### src/rtl/mem_access_seq.sv
// mem_access_seq: sequencer for the LC3 memory-access stage.
// Takes one load/store request from execute, walks it through the indirect
// pointer, read and write phases (each held MEM_LAT cycles), then pulses done.
module mem_access_seq #(
   parameter int MEM_LAT = 1
) (
   input  logic        clock,
   input  logic        reset,
   input  logic        req_valid,
   output logic        req_ready,
   input  logic [2:0]  req_op,
   input  logic [15:0] req_addr,
   input  logic [15:0] req_data,
   output logic [1:0]  mem_state,
   output logic        m_control,
   output logic [15:0] m_addr,
   output logic [15:0] m_data,
   input  logic [15:0] memout,
   output logic        done,
   output logic [15:0] ld_data,
   output logic        err
);

   typedef enum logic [2:0] {
      OP_LD  = 3'd0,
      OP_LDR = 3'd1,
      OP_LDI = 3'd2,
      OP_ST  = 3'd3,
      OP_STR = 3'd4,
      OP_STI = 3'd5
   } op_t;

   typedef enum logic [2:0] {
      S_IDLE,
      S_IND,
      S_RD,
      S_WR,
      S_DONE
   } state_t;

   localparam logic [1:0] MS_READ = 2'd0;
   localparam logic [1:0] MS_IND  = 2'd1;
   localparam logic [1:0] MS_WRITE = 2'd2;
   localparam logic [1:0] MS_IDLE = 2'd3;

   localparam int CW = (MEM_LAT > 1) ? $clog2(MEM_LAT + 1) : 1;
   localparam logic [CW-1:0] CNT_LAST = CW'(MEM_LAT - 1);

   state_t        state;
   state_t        next_state;
   logic [CW-1:0] cnt;
   logic [2:0]    op_q;
   logic [15:0]   addr_q;
   logic [15:0]   data_q;
   logic [15:0]   ptr_q;
   logic          last;
   logic          is_ind;
   logic          is_bad;
   logic          in_phase;
   logic [15:0]   eff_addr;

   assign last     = (cnt == CNT_LAST);
   assign is_ind   = (op_q == OP_LDI) || (op_q == OP_STI);
   assign is_bad   = op_q[2] & op_q[1];
   assign in_phase = (state == S_IND) || (state == S_RD) || (state == S_WR);
   assign eff_addr = is_ind ? ptr_q : addr_q;

   // State register; reset aborts any phase and returns to IDLE.
   always_ff @(posedge clock) begin
      if (reset) begin
         state <= S_IDLE;
      end else begin
         state <= next_state;
      end
   end

   // Next-state decode: accept routes by opcode, phases advance on their last cycle.
   always_comb begin
      next_state = state;
      case (state)
         S_IDLE: begin
            if (req_valid) begin
               case (req_op)
                  OP_LD, OP_LDR:  next_state = S_RD;
                  OP_LDI, OP_STI: next_state = S_IND;
                  OP_ST, OP_STR:  next_state = S_WR;
                  default:        next_state = S_DONE;
               endcase
            end
         end
         S_IND: begin
            if (last) begin
               next_state = (op_q == OP_LDI) ? S_RD : S_WR;
            end
         end
         S_RD: begin
            if (last) begin
               next_state = S_DONE;
            end
         end
         S_WR: begin
            if (last) begin
               next_state = S_DONE;
            end
         end
         S_DONE: begin
            next_state = S_IDLE;
         end
         default: begin
            next_state = S_IDLE;
         end
      endcase
   end

   // Request capture, phase counter, pointer and load-result registers.
   always_ff @(posedge clock) begin
      if (reset) begin
         cnt     <= '0;
         op_q    <= '0;
         addr_q  <= '0;
         data_q  <= '0;
         ptr_q   <= '0;
         ld_data <= '0;
      end else begin
         if (state == S_IDLE && req_valid) begin
            op_q   <= req_op;
            addr_q <= req_addr;
            data_q <= req_data;
         end
         if (in_phase && !last) begin
            cnt <= cnt + 1'b1;
         end else begin
            cnt <= '0;
         end
         if (state == S_IND && last) begin
            ptr_q <= memout;
         end
         if (state == S_RD && last) begin
            ld_data <= memout;
         end
      end
   end

   // Output decode: memory controls are a pure function of the current phase.
   always_comb begin
      req_ready = 1'b0;
      mem_state = MS_IDLE;
      m_control = 1'b0;
      m_addr    = '0;
      m_data    = '0;
      done      = 1'b0;
      err       = 1'b0;
      case (state)
         S_IDLE: begin
            req_ready = 1'b1;
         end
         S_IND: begin
            mem_state = MS_IND;
            m_addr    = addr_q;
         end
         S_RD: begin
            mem_state = MS_READ;
            m_control = is_ind;
            m_addr    = eff_addr;
         end
         S_WR: begin
            mem_state = MS_WRITE;
            m_control = is_ind;
            m_addr    = eff_addr;
            m_data    = data_q;
         end
         S_DONE: begin
            done = 1'b1;
            err  = is_bad;
         end
         default: begin
            mem_state = MS_IDLE;
         end
      endcase
   end

endmodule

### config.mk
export PLATFORM = asap7
export DESIGN_NAME = mem_access_seq
export DESIGN_NICKNAME = d
export VERILOG_FILES = /design/src/rtl/mem_access_seq.sv
export SDC_FILE = /design/constraint.sdc
export NUM_CORES = 1
export LEC_CHECK = 0
export ABC_AREA = 1
export ABC_CLOCK_PERIOD_IN_PS = 220
export BUFFER_PORTS_ARGS = -buffer_cell BUFx2_ASAP7_75t_R
export CAP_MARGIN = 15
export CORE_MARGIN = 1
export CORE_UTILIZATION = 35
export CORNER = TC
export CTS_CLUSTER_DIAMETER = 8
export DETAILED_ROUTE_END_ITERATION = 8
export GPL_ROUTABILITY_DRIVEN = 0
export GPL_TIMING_DRIVEN = 0
export PLACE_DENSITY = 0.65
export SYNTH_ARGS = -nofsm -noshare
export SYNTH_HDL_FRONTEND = slang
export SYNTH_SLANG_ARGS = --single-unit
### constraint.sdc
# times in ps, capacitances in fF
create_clock -name clock -period 220 [get_ports clock]
set_input_delay 44 -clock clock [delete_from_list [all_inputs] [get_ports clock]]
set_output_delay 44 -clock clock [all_outputs]
set_load 1 [all_outputs]
### asap7_excerpts/config.mk
# Some lines of asap7/config.mk
# A value set with ?= is a default, which the design's own settings replace.
export DONT_USE_CELLS          = *x1p*_ASAP7* *xp*_ASAP7*
export DONT_USE_CELLS          += SDF* ICG*
export IO_PLACER_H             ?= M4
export IO_PLACER_V             ?= M5
export PLACE_DENSITY ?= 0.60
export MIN_ROUTING_LAYER       ?= M2
export MIN_CLK_ROUTING_LAYER   ?= M4
export MAX_ROUTING_LAYER       ?= M7
### asap7_excerpts/tech.lef
# Some lines of asap7/lef/asap7_tech_1x_201209.lef
LAYER M2
  TYPE ROUTING ;
  DIRECTION HORIZONTAL ;
  WIDTH 0.018 ;
  PITCH 0.045 0.036 ;
END M2
LAYER M3
  TYPE ROUTING ;
  DIRECTION VERTICAL ;
  PITCH 0.036 ;
  WIDTH 0.018 ;
END M3
LAYER M4
  TYPE ROUTING ;
  DIRECTION HORIZONTAL ;
  PITCH 0.048 ;
  WIDTH 0.024 ;
END M4
LAYER M5
  TYPE ROUTING ;
  DIRECTION VERTICAL ;
  PITCH 0.048 ;
  WIDTH 0.024 ;
END M5
LAYER M6
  TYPE ROUTING ;
  DIRECTION HORIZONTAL ;
  PITCH 0.064 ;
  WIDTH 0.032 ;
END M6
LAYER M7
  TYPE ROUTING ;
  DIRECTION VERTICAL ;
  PITCH 0.064 ;
  WIDTH 0.032 ;
  TYPE ROUTING ;
  DIRECTION VERTICAL ;
END M7
# Some lines of asap7/lef/asap7sc7p5t_28_R_1x_220121a.lef
SITE asap7sc7p5t
  CLASS CORE ;
  SIZE 0.054 BY 0.270 ;
END asap7sc7p5t
### asap7_excerpts/setRC.tcl
# Some lines of asap7/setRC.tcl
# Resistance in kohm and capacitance in fF, per um of wire. Final timing uses extracted values instead.
set_layer_rc -layer M2 -resistance 4.62311E-02 -capacitance 1.84542E-01
set_layer_rc -layer M3 -resistance 3.63251E-02 -capacitance 1.53955E-01
set_layer_rc -layer M4 -resistance 2.03083E-02 -capacitance 1.89434E-01
set_layer_rc -layer M5 -resistance 1.93005E-02 -capacitance 1.71593E-01
set_layer_rc -layer M6 -resistance 1.18619E-02 -capacitance 1.76146E-01
set_layer_rc -layer M7 -resistance 1.25311E-02 -capacitance 1.47030E-01
set_wire_rc -signal -resistance 3.23151E-02 -capacitance 1.73323E-01
set_wire_rc -clock -resistance 5.13971E-02 -capacitance 1.44549E-01
### asap7_excerpts/cells.lib
/* Parts of the Liberty data used for synthesis and timing (excerpt, values as in the source). It
   holds, for a selection of cell families, the type with the most instances after synthesis of run
   1. It also covers part of the worst setup path after synthesis of run 1. Some of that path's arcs
   have their delay table, with only the index points near the path's slews and loads. Of an arc's
   conditions, only those that set its delay on the path are kept. Units and nominal conditions, the
   same in each file, are given once. Everything else is left out. */
/* asap7/lib/NLDM/asap7sc7p5t_AO_RVT_TT_nldm_211120.lib.gz */
library (asap7sc7p5t_AO_RVT_TT_nldm_211120) {
  delay_model : table_lookup;
  capacitive_load_unit (1,ff);
  leakage_power_unit : "1pW";
  time_unit : "1ps";
  voltage_unit : "1V";
  nom_temperature : 25;
  nom_voltage : 0.7;
  operating_conditions (PVT_0P7V_25C) {
    process : 1;
    temperature : 25;
    voltage : 0.7;
  }
  cell (AOI21x1_ASAP7_75t_R) {
    area : 0.11664;
    leakage_power () {
      value : 126.959;
    }
    pin (Y) {
      direction : output;
      function : "(!A1 * !B) + (!A2 * !B)";
    }
    pin (A1) {
      direction : input;
      capacitance : 1.11252;
    }
    pin (A2) {
      direction : input;
      capacitance : 0.963289;
    }
    pin (B) {
      direction : input;
      capacitance : 1.13437;
    }
  }
}
/* asap7/lib/NLDM/asap7sc7p5t_INVBUF_RVT_TT_nldm_220122.lib.gz */
library (asap7sc7p5t_INVBUF_RVT_TT_nldm_211120) {
  lu_table_template (delay_template_7x7_x1) {
    variable_1 : input_net_transition;
    variable_2 : total_output_net_capacitance;
  }
  cell (BUFx2_ASAP7_75t_R) {
    area : 0.0729;
    pin (Y) {
      direction : output;
      function : "A";
      timing () {
        related_pin : "A";
        timing_sense : positive_unate;
        timing_type : combinational;
        cell_fall (delay_template_7x7_x1) {
          index_1 ("40, 80");
          index_2 ("5.76, 11.52");
          values ( \
            "38.7057, 48.4234", \
            "48.1008, 57.9234" \
          );
        }
      }
    }
    pin (A) {
      direction : input;
      capacitance : 0.534279;
    }
  }
  cell (INVx1_ASAP7_75t_R) {
    area : 0.04374;
    leakage_power () {
      value : 51.1588;
    }
    pin (Y) {
      direction : output;
      function : "!A";
    }
    pin (A) {
      direction : input;
      capacitance : 0.619928;
    }
  }
}
/* asap7/lib/NLDM/asap7sc7p5t_OA_RVT_TT_nldm_211120.lib.gz */
library (asap7sc7p5t_OA_RVT_TT_nldm_211120) {
  lu_table_template (delay_template_7x7_x1) {
    variable_1 : input_net_transition;
    variable_2 : total_output_net_capacitance;
  }
  cell (OAI21x1_ASAP7_75t_R) {
    area : 0.11664;
    leakage_power () {
      value : 140.085;
    }
    pin (Y) {
      direction : output;
      function : "(!A1 * !A2) + (!B)";
      timing () {
        related_pin : "B";
        timing_sense : negative_unate;
        timing_type : combinational;
        when : "(!A1 * A2)";
        cell_fall (delay_template_7x7_x1) {
          index_1 ("20, 40, 80");
          index_2 ("0.72, 1.44");
          values ( \
            "12.418, 15.0063", \
            "15.9785, 19.4435", \
            "20.6534, 25.3402" \
          );
        }
      }
    }
    pin (A1) {
      direction : input;
      capacitance : 1.1124;
    }
    pin (A2) {
      direction : input;
      capacitance : 0.952497;
    }
    pin (B) {
      direction : input;
      capacitance : 1.25069;
    }
  }
}
/* asap7/lib/NLDM/asap7sc7p5t_SEQ_RVT_TT_nldm_220123.lib */
library (asap7sc7p5t_SEQ_RVT_TT_nldm_220123) {
  lu_table_template (delay_template_7x7) {
    variable_1 : input_net_transition;
    variable_2 : total_output_net_capacitance;
  }
  cell (DFFHQNx1_ASAP7_75t_R) {
    area : 0.2916;
    leakage_power () {
      value : 229.737;
    }
    pin (QN) {
      direction : output;
      function : "IQN";
      timing () {
        related_pin : "CLK";
        timing_sense : non_unate;
        timing_type : rising_edge;
        cell_fall (delay_template_7x7) {
          index_1 ("5, 10");
          index_2 ("0.72, 1.44");
          values ( \
            "45.3965, 50.6291", \
            "47.1353, 52.3665" \
          );
        }
      }
    }
    pin (CLK) {
      direction : input;
      capacitance : 0.474736;
    }
    pin (D) {
      direction : input;
      capacitance : 0.558822;
    }
    ff (IQN,IQNN) {
      clocked_on : "CLK";
      next_state : "!D";
    }
  }
}
/* asap7/lib/NLDM/asap7sc7p5t_SIMPLE_RVT_TT_nldm_211120.lib.gz */
library (asap7sc7p5t_SIMPLE_RVT_TT_nldm_211120) {
  lu_table_template (delay_template_7x7_x1) {
    variable_1 : input_net_transition;
    variable_2 : total_output_net_capacitance;
  }
  cell (NOR2x2_ASAP7_75t_R) {
    area : 0.1458;
    pin (Y) {
      direction : output;
      function : "(!A * !B)";
      timing () {
        related_pin : "B";
        timing_sense : negative_unate;
        timing_type : combinational;
        cell_fall (delay_template_7x7_x1) {
          index_1 ("20, 40");
          index_2 ("5.76, 11.52");
          values ( \
            "20.0166, 29.4381", \
            "26.3428, 36.6075" \
          );
        }
      }
    }
    pin (A) {
      direction : input;
      capacitance : 1.93079;
    }
    pin (B) {
      direction : input;
      capacitance : 2.05083;
    }
  }
}
# Yosys cells after proc, flatten, opt, wreduce, memory -nomap -nowiden
# Index checks and enable logic that the tools add are counted.
[word_totals] inputBits=54 word_cells=54 output_inout_bits=54 ff_bits=71
[op_classes] n_eq_ne=14 addsub=1 bitwise_logic=3 n_mux=14 n_reduce_logical=15
[ops] cell="2-to-1 mux 16 bit" n=2
[ops] cell="one-hot mux 16 bit (2 select lines)" n=1
[ops] cell="one-hot mux 3 bit (3 select lines)" n=2
[ops] cell="equality test 3 x 2 -> 1 bit, second input constant" n=5
[ops] cell="equality test 3 bit, second input constant" n=4
[ops] cell="OR reduction 2 bit" n=5
[ops] cell="2-to-1 mux 3 bit" n=3
[ops] cell="equality test 3 x 1 -> 1 bit, second input constant" n=2
[ops] cell="logical NOT 3 bit" n=2
[ops] cell="!= test 2 bit, second input constant" n=3
[ops] cell="one-hot mux 2 bit (3 select lines)" n=1
[ops] cell="2-to-1 mux 1 bit" n=5
[ops] cell="logical AND 1 bit" n=4
[ops] cell="logical OR 1 bit" n=3
[ops] cell="AND reduction 3 bit" n=1
[ops] cell="inverter 1 bit" n=2
[ops] cell="adder 1 bit, second input constant" n=1
[ops] cell="bitwise AND 1 bit" n=1

# Longest topological paths before layout
# Gate-level depths: netlist of run 1.
[logic_depth] depth_word=6 ltp_mapped=8 ltp_nobuf=6

# Least setup slack after synthesis of run 1
# OpenSTA, ideal clock, no wires.
[synth_path] path_type="flip-flop to output port" start="register state[1]" end="output m_addr[10]" path_stages_with_launch=7 setup_slack_ps=-24.7 n_path_buf=2 arrival_ps=200.7 required_time_ps=176.0 path_cell_list="DFFHQNx1 BUFx4f NAND2x2 NOR2x2 BUFx2 NAND2x1 OAI21x1"
[synth_via] elab_chain_len=3 elab_cells_between_ends=5 cone_classes="eq/ne: 3; mux: 1; reduce/logical: 1"
[synth_rtl] item="start, declared" line_no="49" source="state_t state;"
[synth_rtl] item="start signal, assigned" line_no="73" source="state <= next_state;"
[synth_rtl] item="equality test 3 x 2 -> 1 bit" line_no="153" source="case (state)"
[synth_rtl] item="OR reduction 2 bit (no line)"
[synth_rtl] item="one-hot mux 16 bit (2 select lines) *" line_no="153"
[synth_rtl] item="end, declared" line_no="16" source="output logic [15:0] m_addr,"
# Every way passes the cells marked *; elsewhere a longest branch is shown, timed or not.

# Worst setup path in the final report of run 1
[layout_path] start="register op_q[2]" end="output m_addr[11]"
[layout_via] elab_chain_len=4 elab_cells_between_ends=5 cone_classes="eq/ne: 2; mux: 2; reduce/logical: 1"
[layout_rtl] item="start, declared" line_no="52" source="logic [2:0] op_q;"
[layout_rtl] item="start signal, assigned" line_no="126" source="op_q <= req_op;"
[layout_rtl] item="equality test 3 x 2 -> 1 bit or equality test 3 bit (tied branches)" line_no="63" source="assign is_ind = (op_q == OP_LDI) || (op_q == OP_STI);"
[layout_rtl] item="logical OR 1 bit *" line_no="63"
[layout_rtl] item="2-to-1 mux 16 bit *" line_no="66" source="assign eff_addr = is_ind ? ptr_q : addr_q;"
[layout_rtl] item="one-hot mux 16 bit (2 select lines) *" line_no="153"
# Marks and branches as above.

# Cells and area after synthesis of run 1, for the excerpt's cell types
[synth_cells_by_type] cell_type="OAI21x1" n=86 area_um2=10.031
[synth_cells_by_type] cell_type="DFFHQNx1" n=71 area_um2=20.704
[synth_cells_by_type] cell_type="AOI21x1" n=68 area_um2=7.932
[synth_cells_by_type] cell_type="INVx1" n=55 area_um2=2.406
[synth_cells_by_type] cell_type="BUFx2" n=17 area_um2=1.239
[synth_cells_by_type] cell_type="NOR2x2" n=4 area_um2=0.583
[synth_cells_by_type] cell_type="types not in the excerpt (17)" n=127 area_um2=11.941
[synth_cells_by_type] cell_type="total" n=428 area_um2=54.835

# Cell delays on the worst setup path before layout of run 1
# OpenSTA, ideal clock, no wires.
[synth_path_start] path_type="flip-flop to output port" launch_clk_at_ps=0.0
[synth_arcs] cell_type="DFFHQNx1" arc="CLK to QN" edges="rise to fall" in_slew_ps=0.0 fanout=1 output_load_fF=1.00 cell_delay_ps=45.7 out_arrival_ps=45.7
[synth_arcs] cell_type="BUFx4f" arc="A to Y" edges="fall to fall" in_slew_ps=21.2 fanout=6 output_load_fF=8.11 cell_delay_ps=28.4 out_arrival_ps=74.2
[synth_arcs] cell_type="NAND2x2" arc="B to Y" edges="fall to rise" in_slew_ps=18.3 fanout=2 output_load_fF=3.19 cell_delay_ps=16.9 out_arrival_ps=91.1
[synth_arcs] cell_type="NOR2x2" arc="B to Y" edges="rise to fall" in_slew_ps=21.5 fanout=10 output_load_fF=10.71 cell_delay_ps=28.6 out_arrival_ps=119.7
[synth_arcs] cell_type="BUFx2" arc="A to Y" edges="fall to fall" in_slew_ps=43.3 fanout=10 output_load_fF=9.91 cell_delay_ps=46.5 out_arrival_ps=166.2
[synth_arcs] cell_type="NAND2x1" arc="B to Y" edges="fall to rise" in_slew_ps=37.7 fanout=1 output_load_fF=1.25 cell_delay_ps=20.6 out_arrival_ps=186.9
[synth_arcs] cell_type="OAI21x1" arc="B to Y" edges="rise to fall" in_slew_ps=22.3 fanout=1 output_load_fF=1.00 cell_delay_ps=13.9 out_arrival_ps=200.7
[synth_path_end] arrival_ps=200.7 required_time_ps=176.0 setup_slack_ps=-24.7

==> results.cfg, run 1 <==
[final_layout]
fillers = 746
multiInputGateArea_um2 = 29.61
area_growth_pct = 39.49
fin_nets = 671
antenna_cells = 0
register_area_um2 = 20.70
drive_gt1_frac = 0.4244
stdcell_count = 714

[power_and_ir_drop]
cellPowerDensity_nw_per_um2 = 25750
irDropWorstVdd_mv = 5.003
p_leak_uw = 0.07546

[setup_path]
worstPathArrival_ps = 276
cp-end-kind = output pin
crit_fanout = 10
cp-start-kind = flop
worstSetupPathType = flop to output pin
crit_start = op_q[2]$_SDFFE_PP0P_
reg2reg_from = state[1]$_SDFFE_PP0P_
required_ps = 176

[sta]
hold_viol_final = 0
skew_ps = 3.964
worst_slew_pin_slew_ps = 88.75
worst_slack_ps = -99.63
rsz0062_at_grt = true
max_freq_mhz = 3129
setup_viol = 107
drv_slew = 0
fin_crit_sh = 1.453
min_period_ps = 319.6
max_slew_margin = 0.7227

[clock_network]
clockBufferDepth = 2
clk_pin_slew_worst_paths_ps = 23
cts_root_buf = BUFx4
cts_buffers = 9
cts_sinks = 71
insertion_delay_ps = 63
cts_tree = built
h-tree-depth = 3

[global_routing]
gr-usage-all-layers = 0.07798
grt_pass1_vias = 4315
grt_pass1_wl_mm = 2.098
grt_max_degree = 17
gr-total-overflow = 0

[die]
die_x_um = 14.52
die_height_um = 14.52
rows = 46
dieArea_um2 = 210.7
io-pin-count = 108
core_area_um2 = 154.9
initial_core_util = 0.3539

[outcome]
violations = setup timing
status = finished, violations left

[routing]
drt-initial-drc-count = 47
drt_pre_antenna_iters = 4
drt-vias-per-instance = 6.013
ant_nets = 0
wl_mm = 1.289
num_vias = 4293
wl_per_cell_um = 1.805
drc = 0

[flow_run]
drv_cap = 0

[yosys]
yosysWarnings = 1
synth-seq-cells = 71
synth_cells = 428
synth_most_common_cell = OAI21x1
yosysSeqAreaShare = 0.3776
ys_types = 23
syn_nets = 482
synthFlopType = DFFHQNx1
ys_async_sr_fraction = 0
synth.area.top_cells = DFFHQNx1 38%, OAI21x1 18%, AOI21x1 14%
synth_area_um2 = 54.84
synth_area_leader_cell = DFFHQNx1
synth_area_per_cell_um2 = 0.1281
synth_top_area_frac = 0.3776
synth_common_cells = 86 x OAI21x1, 71 x DFFHQNx1, 68 x AOI21x1

[placement]
place_inst = 626
port-buffer-count = 106
post-place-ws_ps = -42.26
hpwl_um = 953.8

[worst_hold_path]
worstHoldPathType = input pin to flop
hold_start = memout[15]
==> layout by cell type (no fill, tap or decap) <==
master | netlist | final
BUFx2 | 17 | 114
OAI21x1 | 86 | 86
DFFHQNx1 | 71 | 71
AOI21x1 | 68 | 68
INVx1 | 55 | 54
BUFx3 | 9 | 53
BUFx6f | 2 | 36
NAND2x1 | 38 | 34
AND3x1 | 18 | 18
AO21x1 | 16 | 16
BUFx4 | 4 | 13
AND2x2 | 18 | 11
NAND2x2 | 5 | 10
AND2x4 | 0 | 7
BUFx4f | 1 | 6
NOR2x2 | 4 | 5
NOR2x1 | 6 | 5
INVx3 | 1 | 3
NAND3x1 | 3 | 3
OA21x2 | 2 | 2
BUFx12f | 0 | 2
INVx6 | 0 | 1
XOR2x2 | 1 | 1
AOI22x1 | 1 | 1
OR4x1 | 1 | 1
TIELOx1 | 1 | 1
==> area by class of cell <==
cell class | instances | share of cell area
Clock buffer | 14 | 0.01906
Sequential cell | 71 | 0.2707
Timing Repair Buffer | 178 | 0.1973
Clock inverter | 2 | 0.001906
Buffer | 32 | 0.05490
Inverter | 56 | 0.03336
Tap cell | 92 | 0.03507
Multi-Input combinational cell | 268 | 0.3872
Tie cell | 1 | 0.0005719
==> registers in the layout, summed over array words and instances (netlist names) <==
signal and flops:
addr_q 16, cnt 1, data_q 16, ld_data 16, op_q 3, ptr_q 16
state 3
==> power breakdown <==
group | internal [µW] | switching [µW] | leakage (µW)
combinational | 522 | 550 | 0.0577
clock | 114 | 136 | 0.00184
sequential | 569 | 77.7 | 0.0159
total | 1210 | 764 | 0.0755
==> cells by family (layout without fill, tap and decap cells) <==
logic type | count (synthesis) | after routing | share of synthesized area
buffers and inverters | 89 | 282 | 0.09705
and+or+nand+nor | 93 | 94 | 0.1622
AOI/OAI and AO/OA | 173 | 173 | 0.3595
DFF | 71 | 71 | 0.3776
other | 1 | 1 | 0.0007977
xor gates and xnor gates | 1 | 1 | 0.002925
==> metal layers <==
layer / vias to the layer above / routed length (µm) / GRT usage
M1: 1772 / - / -
M3: 203 / 626 / 0.1552
M2: 2265 / 499 / 0.1658
M6: 0 / 0 / 0
M4: 53 / 120 / 0.03697
M7: - / 0 / 0
M5: 0 / 44 / 0.02144
==> metrics by stage <==
step / util / instance area, µm² / power (µW) / hold slack (ps) / setup TNS, ps
6_report: 0.4937 / 76.49 / 1970 / 3.947 / -4589
5_1_grt: 0.4937 / 76.49 / 2043 / 0.02352 / -5514
4_1_cts: 0.4864 / 75.36 / 1947 / 0.1143 / -4258
3_5_place_dp: 0.4289 / 66.46 / 1473 / 53.08 / -2602
3_3_place_gp: 0.4289 / 66.46 / 1464 / 52.45 / -2412
2_1_floorplan: - / 56.05 / 1313 / 50.75 / -218.8
==> worst paths after layout <==
check | cells past startpoint | slack, ps | endpoint
worst max-delay path | 7 | -100 | m_addr[11]
worst min-delay path | 3 | 4 | ptr_q[15]$_SDFFE_PP0P_
worst max register to register | 10 | -37 | addr_q[7]$_SDFFE_PP0P_
worst min register to register | 1 | 52 | ptr_q[7]$_SDFFE_PP0P_
==> repair_timing <==
action,CTS,global route
setup buffers,28,6
gates cloned,9,0
setup endpoints to repair,97,107
hold buffers,27,5
hold endpoints to repair,27,5
pin swaps,23,16
gates resized for setup,78,21
==> worst max-delay path: stages (launching register included) <==
cell	delay [ps]
DFFHQNx1	70
NOR2x1	19
NAND2x1	19
NAND2x2	20
BUFx6f	27
AND2x2	22
OAI21x1	13
BUFx3	19
No activity file was read; power rests on OpenSTA's default activity.
==> inputs of run 2 (changes only) <==
--- a/config.mk
+++ b/config.mk
@@ -6,17 +6,19 @@
 export NUM_CORES = 1
 export LEC_CHECK = 0
 export ABC_AREA = 1
-export ABC_CLOCK_PERIOD_IN_PS = 220
+export ABC_CLOCK_PERIOD_IN_PS = 325
 export BUFFER_PORTS_ARGS = -buffer_cell BUFx2_ASAP7_75t_R
 export CAP_MARGIN = 15
 export CORE_MARGIN = 1
 export CORE_UTILIZATION = 35
 export CORNER = TC
 export CTS_CLUSTER_DIAMETER = 8
+export CTS_CLUSTER_SIZE = 10
 export DETAILED_ROUTE_END_ITERATION = 8
 export GPL_ROUTABILITY_DRIVEN = 0
 export GPL_TIMING_DRIVEN = 0
-export PLACE_DENSITY = 0.65
+export PLACE_DENSITY = 0.63
+export REMOVE_ABC_BUFFERS = 1
 export SYNTH_ARGS = -nofsm -noshare
 export SYNTH_HDL_FRONTEND = slang
 export SYNTH_SLANG_ARGS = --single-unit
==> constraint.sdc (replaced) <==
# times in ps, capacitances in fF
create_clock -name clock -period 325 [get_ports clock]
set_input_delay 65 -clock clock [delete_from_list [all_inputs] [get_ports clock]]
set_output_delay 65 -clock clock [all_outputs]
set_load 1 [all_outputs]
==> results.cfg, run 2 (synthesized netlist as in run 1, its figures left out) <==
[placement]
hpwl_um = 815.2
post-place-ws_ps = -67.35
port-buffer-count = 107

[die]
core_area_um2 = 154.9
io-pin-count = 108
rows = 46
die_height_um = 14.52
die_x_um = 14.52
initial_core_util = 0.3539
dieArea_um2 = 210.7

[sta]
worst_slack_ps = -21.91
skew_ps = 3.303
drv_slew = 0
max_slew_margin = 0.3475
hold_viol_final = 0
max_freq_mhz = 2883
whs_ps = 21.66
min_period_ps = 346.9
setup_viol = 17
rsz0062_at_grt = true
worst_slew_pin_slew_ps = 208.8
fin_crit_sh = 1.067

[routing]
dr_wl_m4_um = 91
m2_length_um = 514
ant_nets = 0
drt-initial-drc-count = 46
wl_m3_um = 598
drt-vias-per-instance = 6.430
drt_pre_antenna_iters = 4
wl_per_cell_um = 2.028
num_vias = 4109
drc = 0
wl_mm = 1.296

[setup_path]
path_cells = NOR2x1, NAND2x2, NAND2x2, BUFx6f, AND2x2, OAI21x1, BUFx2
cp_top_family = simple AND/OR/NAND/NOR gates
cpPeakStageDelay_ps = 75
cp-end-kind = output pin
required_ps = 260
crit_slowest_cell = DFFHQNx2
cpMostUsedCell = NAND2x2
worstPathArrival_ps = 282
crit_fanout = 10
cp_num_buf_inv = 2
worstSetupPathType = flop to output pin
cp-start-kind = flop

[flow_run]
drv_cap = 0

[power_and_ir_drop]
p_leak_uw = 0.06492
finalPower_uw = 1213
cellPowerDensity_nw_per_um2 = 17410
irDropWorstVdd_mv = 3.884

[final_layout]
drive_gt1_frac = 0.3492
area_growth_pct = 27.04
fin_nets = 597
layout_commonest_cell = BUFx2
layout_common_cells = 87 x BUFx2, 86 x OAI21x1, 68 x AOI21x1, 67 x DFFHQNx1, 53 x INVx1
antenna_cells = 0

[clock_network]
h-tree-depth = 3
clk_pin_slew_worst_paths_ps = 24
hold_buffers = 0
insertion_delay_ps = 62
cts_tree = built
clockBufferDepth = 2
cts_sinks = 71
cts_buffers = 9
cts_root_buf = BUFx4

[global_routing]
gr-total-overflow = 0
grt_pass1_vias = 4074
gr-usage-all-layers = 0.07608
grt_max_degree = 33
grt_pass1_wl_mm = 1.996

[outcome]
status = finished, violations left
violations = setup timing

[worst_hold_path]
worstHoldPathType = input pin to flop
==> run 2: cell count changes in the layout (fill, tap and decap cells not counted), sizes merged <==
cell / before / now
INV: 58 / 56
NOR2: 10 / 11
BUF: 224 / 148
NAND2: 44 / 46
==> run 2: power breakdown <==
part	switching (µW)	internal [µW]	total (µW)
registers	60.1	387	447
logic	342	257	598
clock network	87.2	80.1	167
==> run 2: layer usage <==
metal / part of all wire / up-vias / track usage
M7: 0 / - / 0
M3: 0.46 / 215 / 0.1425
M5: 0.071 / 0 / 0.04347
M6: 0 / 0 / 0
M4: 0.070 / 89 / 0.02301
M1: - / 1625 / -
M2: 0.40 / 2180 / 0.1645
==> run 2: layout make-up <==
cell class	count	area [µm²]
Fill cell	813	85.26
Tie cell	1	0.04374
Sequential cell	71	20.76
Multi-Input combinational cell	271	29.96
Clock buffer	15	1.531
Timing Repair Buffer	133	12.15
Inverter	56	2.537
Tap cell	92	2.683
==> run 2: per-stage QoR <==
step	TNS, ps	cell area (µm²)	util	std cells
floorplan	-5512	51.99	-	395
global placement	-15371	62.48	0.4033	594
detailed placement	-2984	63.58	0.4104	597
CTS	-346.0	69.12	0.4462	636
global route	-583.3	69.66	0.4497	639
finish	-304.5	69.66	0.4497	639
==> run 2: worst register-to-register path, stage delays in order (launching register included) <==
cell	delay (ps)
DFFHQNx2	73
BUFx6f	30
NAND2x2	22
NOR2x2	26
NAND2x2	51
BUFx16f	41
OAI21x1	31
AOI21x1	18
==> run 2: path summary, 6_finish.rpt <==
kind	start	end	slack, ps	depth (start not counted)
worst min-delay path	req_addr[13]	addr_q[13]$_SDFFE_PP0P_	22	3
worst max register to register	state[1]$_SDFFE_PP0P_	data_q[2]$_SDFFE_PP0P_	23	7
worst min register to register	addr_q[9]$_SDFFE_PP0P_	addr_q[9]$_SDFFE_PP0P_	52	1
worst max-delay path	op_q[2]$_SDFFE_PP0P_	m_addr[2]	-22	7
==> run 2: repair_timing <==
item	in CTS	in global routing
setup buffers	21	1
setup endpoints to repair	66	65
endpoints found under the hold margin	0	0
pin swaps	4	8
cloned	3	2
gates resized for setup	33	18
==> inputs of run 3 (changes only) <==
--- a/config.mk
+++ b/config.mk
@@ -6,7 +6,6 @@
 export NUM_CORES = 1
 export LEC_CHECK = 0
 export ABC_AREA = 1
-export ABC_CLOCK_PERIOD_IN_PS = 325
 export BUFFER_PORTS_ARGS = -buffer_cell BUFx2_ASAP7_75t_R
 export CAP_MARGIN = 15
 export CORE_MARGIN = 1
==> constraint.sdc (replaced) <==
# times in ps, capacitances in fF
create_clock -name clock -period 325 [get_ports clock]
set_input_delay 16.25 -clock clock [delete_from_list [all_inputs] [get_ports clock]]
set_output_delay 16.25 -clock clock [all_outputs]
set_load 1 [all_outputs]
==> results.cfg, run 3 (synthesized netlist as in run 1, its figures left out) <==
[flow_run]
drv_cap = 0

[power_and_ir_drop]
p_leak_uw = 0.06601
irDropWorstVdd_mv = 2.848
finalPower_uw = 1176
cellPowerDensity_nw_per_um2 = 15750

[setup_path]
cp-end-kind = output pin
required_ps = 309
worstPathArrival_ps = 294
path_cells = INVx1, NAND3x1, NAND2x2, BUFx6f, AND2x2, OAI21x1, BUFx2
worstSetupPathType = flop to output pin
cp-start-kind = flop
crit_start = op_q[1]$_SDFFE_PP0P_
crit_fanout = 17
crit_slowest_cell = DFFHQNx1
reg2reg_from = state[1]$_SDFFE_PP0P_
cpPeakStageDelay_ps = 65

[final_layout]
drive_gt1_frac = 0.4380
antenna_cells = 0
utilization = 0.4817
fin_nets = 687
layout_commonest_cell = BUFx2
layout_common_cells = 214 x BUFx2, 86 x OAI21x1, 68 x AOI21x1, 68 x DFFHQNx1, 53 x INVx1
area_growth_pct = 36.11
fillers = 850

[clock_network]
cts_buffers = 9
insertion_delay_ps = 62
cts_sinks = 71
cts_tree = built
cts_root_buf = BUFx4
h-tree-depth = 3
clockBufferDepth = 2
clk_pin_slew_worst_paths_ps = 23

[sta]
max_freq_mhz = 3227
whs_ps = 2.761
worst_slew_pin_slew_ps = 190.9
rsz0062_at_grt = false
fin_crit_sh = 0.9534
drv_slew = 0
hold_viol_final = 0
setup_viol = 0
max_slew_margin = 0.4034
min_period_ps = 309.9
skew_ps = 3.377
worst_slack_ps = 15.14

[worst_hold_path]
hold_start = reset
worstHoldPathType = input pin to flop

[die]
core_area_um2 = 154.9
rows = 46
initial_core_util = 0.3539
die_height_um = 14.52
dieArea_um2 = 210.7
io-pin-count = 108
die_x_um = 14.52

[global_routing]
grt_pass1_wl_mm = 2.113
grt_max_degree = 30
gr-total-overflow = 0
gr-usage-all-layers = 0.07979
grt_pass1_vias = 4514

[routing]
wl_mm = 1.327
num_vias = 4480
wl_per_cell_um = 1.820
drt_pre_antenna_iters = 4
drt-vias-per-instance = 6.145
drc = 0
ant_nets = 0
drt-initial-drc-count = 65

[placement]
hpwl_um = 815.2
port-buffer-count = 107
post-place-ws_ps = -67.35

[outcome]
status = complete, no violations
==> run 3: cell count changes in the layout (fill, tap and decap cells not counted), sizes merged <==
cell,change
BUF,+89
NOR2,+1
==> run 3: where the power goes <==
group	switching, µW	internal [µW]	leakage, µW
logic	331	227	0.0482
registers	64.1	387	0.0160
clock network	87.1	80.1	0.00179
==> run 3: worst max-delay path: cells and delay by family (launching register included) <==
kind            cells  cell delay, ps
flops               1              65
compound gates      1              12
simple gates        3              82
buf+inv             3              66
==> run 3: metrics by stage <==
step           instances  area, µm²  TNS, ps
4_1_cts              722      73.79        0
2_1_floorplan        395      51.99    -2880
3_3_place_gp         594      62.48   -11754
5_1_grt              729      74.64        0
6_report             729      74.64        0
3_5_place_dp         597      63.58    -1857
==> run 3: layer usage <==
layer	up-vias	GRT usage	routed length, µm
M4	89	0.02264	78
M2	2388	0.1696	526
M1	1807	-	-
M3	196	0.1575	640
M5	0	0.03954	80
M7	-	0	0
M6	0	0	0
==> run 3: final timing paths <==
check / endpoint / slack (ps) / depth (start not counted)
max: m_addr[2] / 15 / 7
min: ld_data[8]$_SDFFE_PP0P_ / 3 / 2
min reg2reg: addr_q[9]$_SDFFE_PP0P_ / 52 / 1
max reg2reg: data_q[2]$_SDFFE_PP0P_ / 22 / 7
==> run 3: what timing repair did <==
| item | in CTS | in global routing |
|---|---|---|
| cloned | 4 | 1 |
| resized for setup | 11 | 0 |
| hold endpoints to repair | 69 | 0 |
| endpoints found under the setup margin | 66 | 41 |
| pin swaps | 2 | 3 |
| setup buffers | 3 | 6 |
| hold buffers | 103 | 0 |
==> run 3: cell type report <==
cell class	instances	area, µm²	share of cell area
sequential	71	20.75	0.2780
tie	1	0.04374	0.0005861
inverter	56	2.537	0.03399
multi-input combinational	272	29.51	0.3954
tap	92	2.683	0.03594
timing repair buffer	222	17.58	0.2356
clock buffer	15	1.531	0.02051
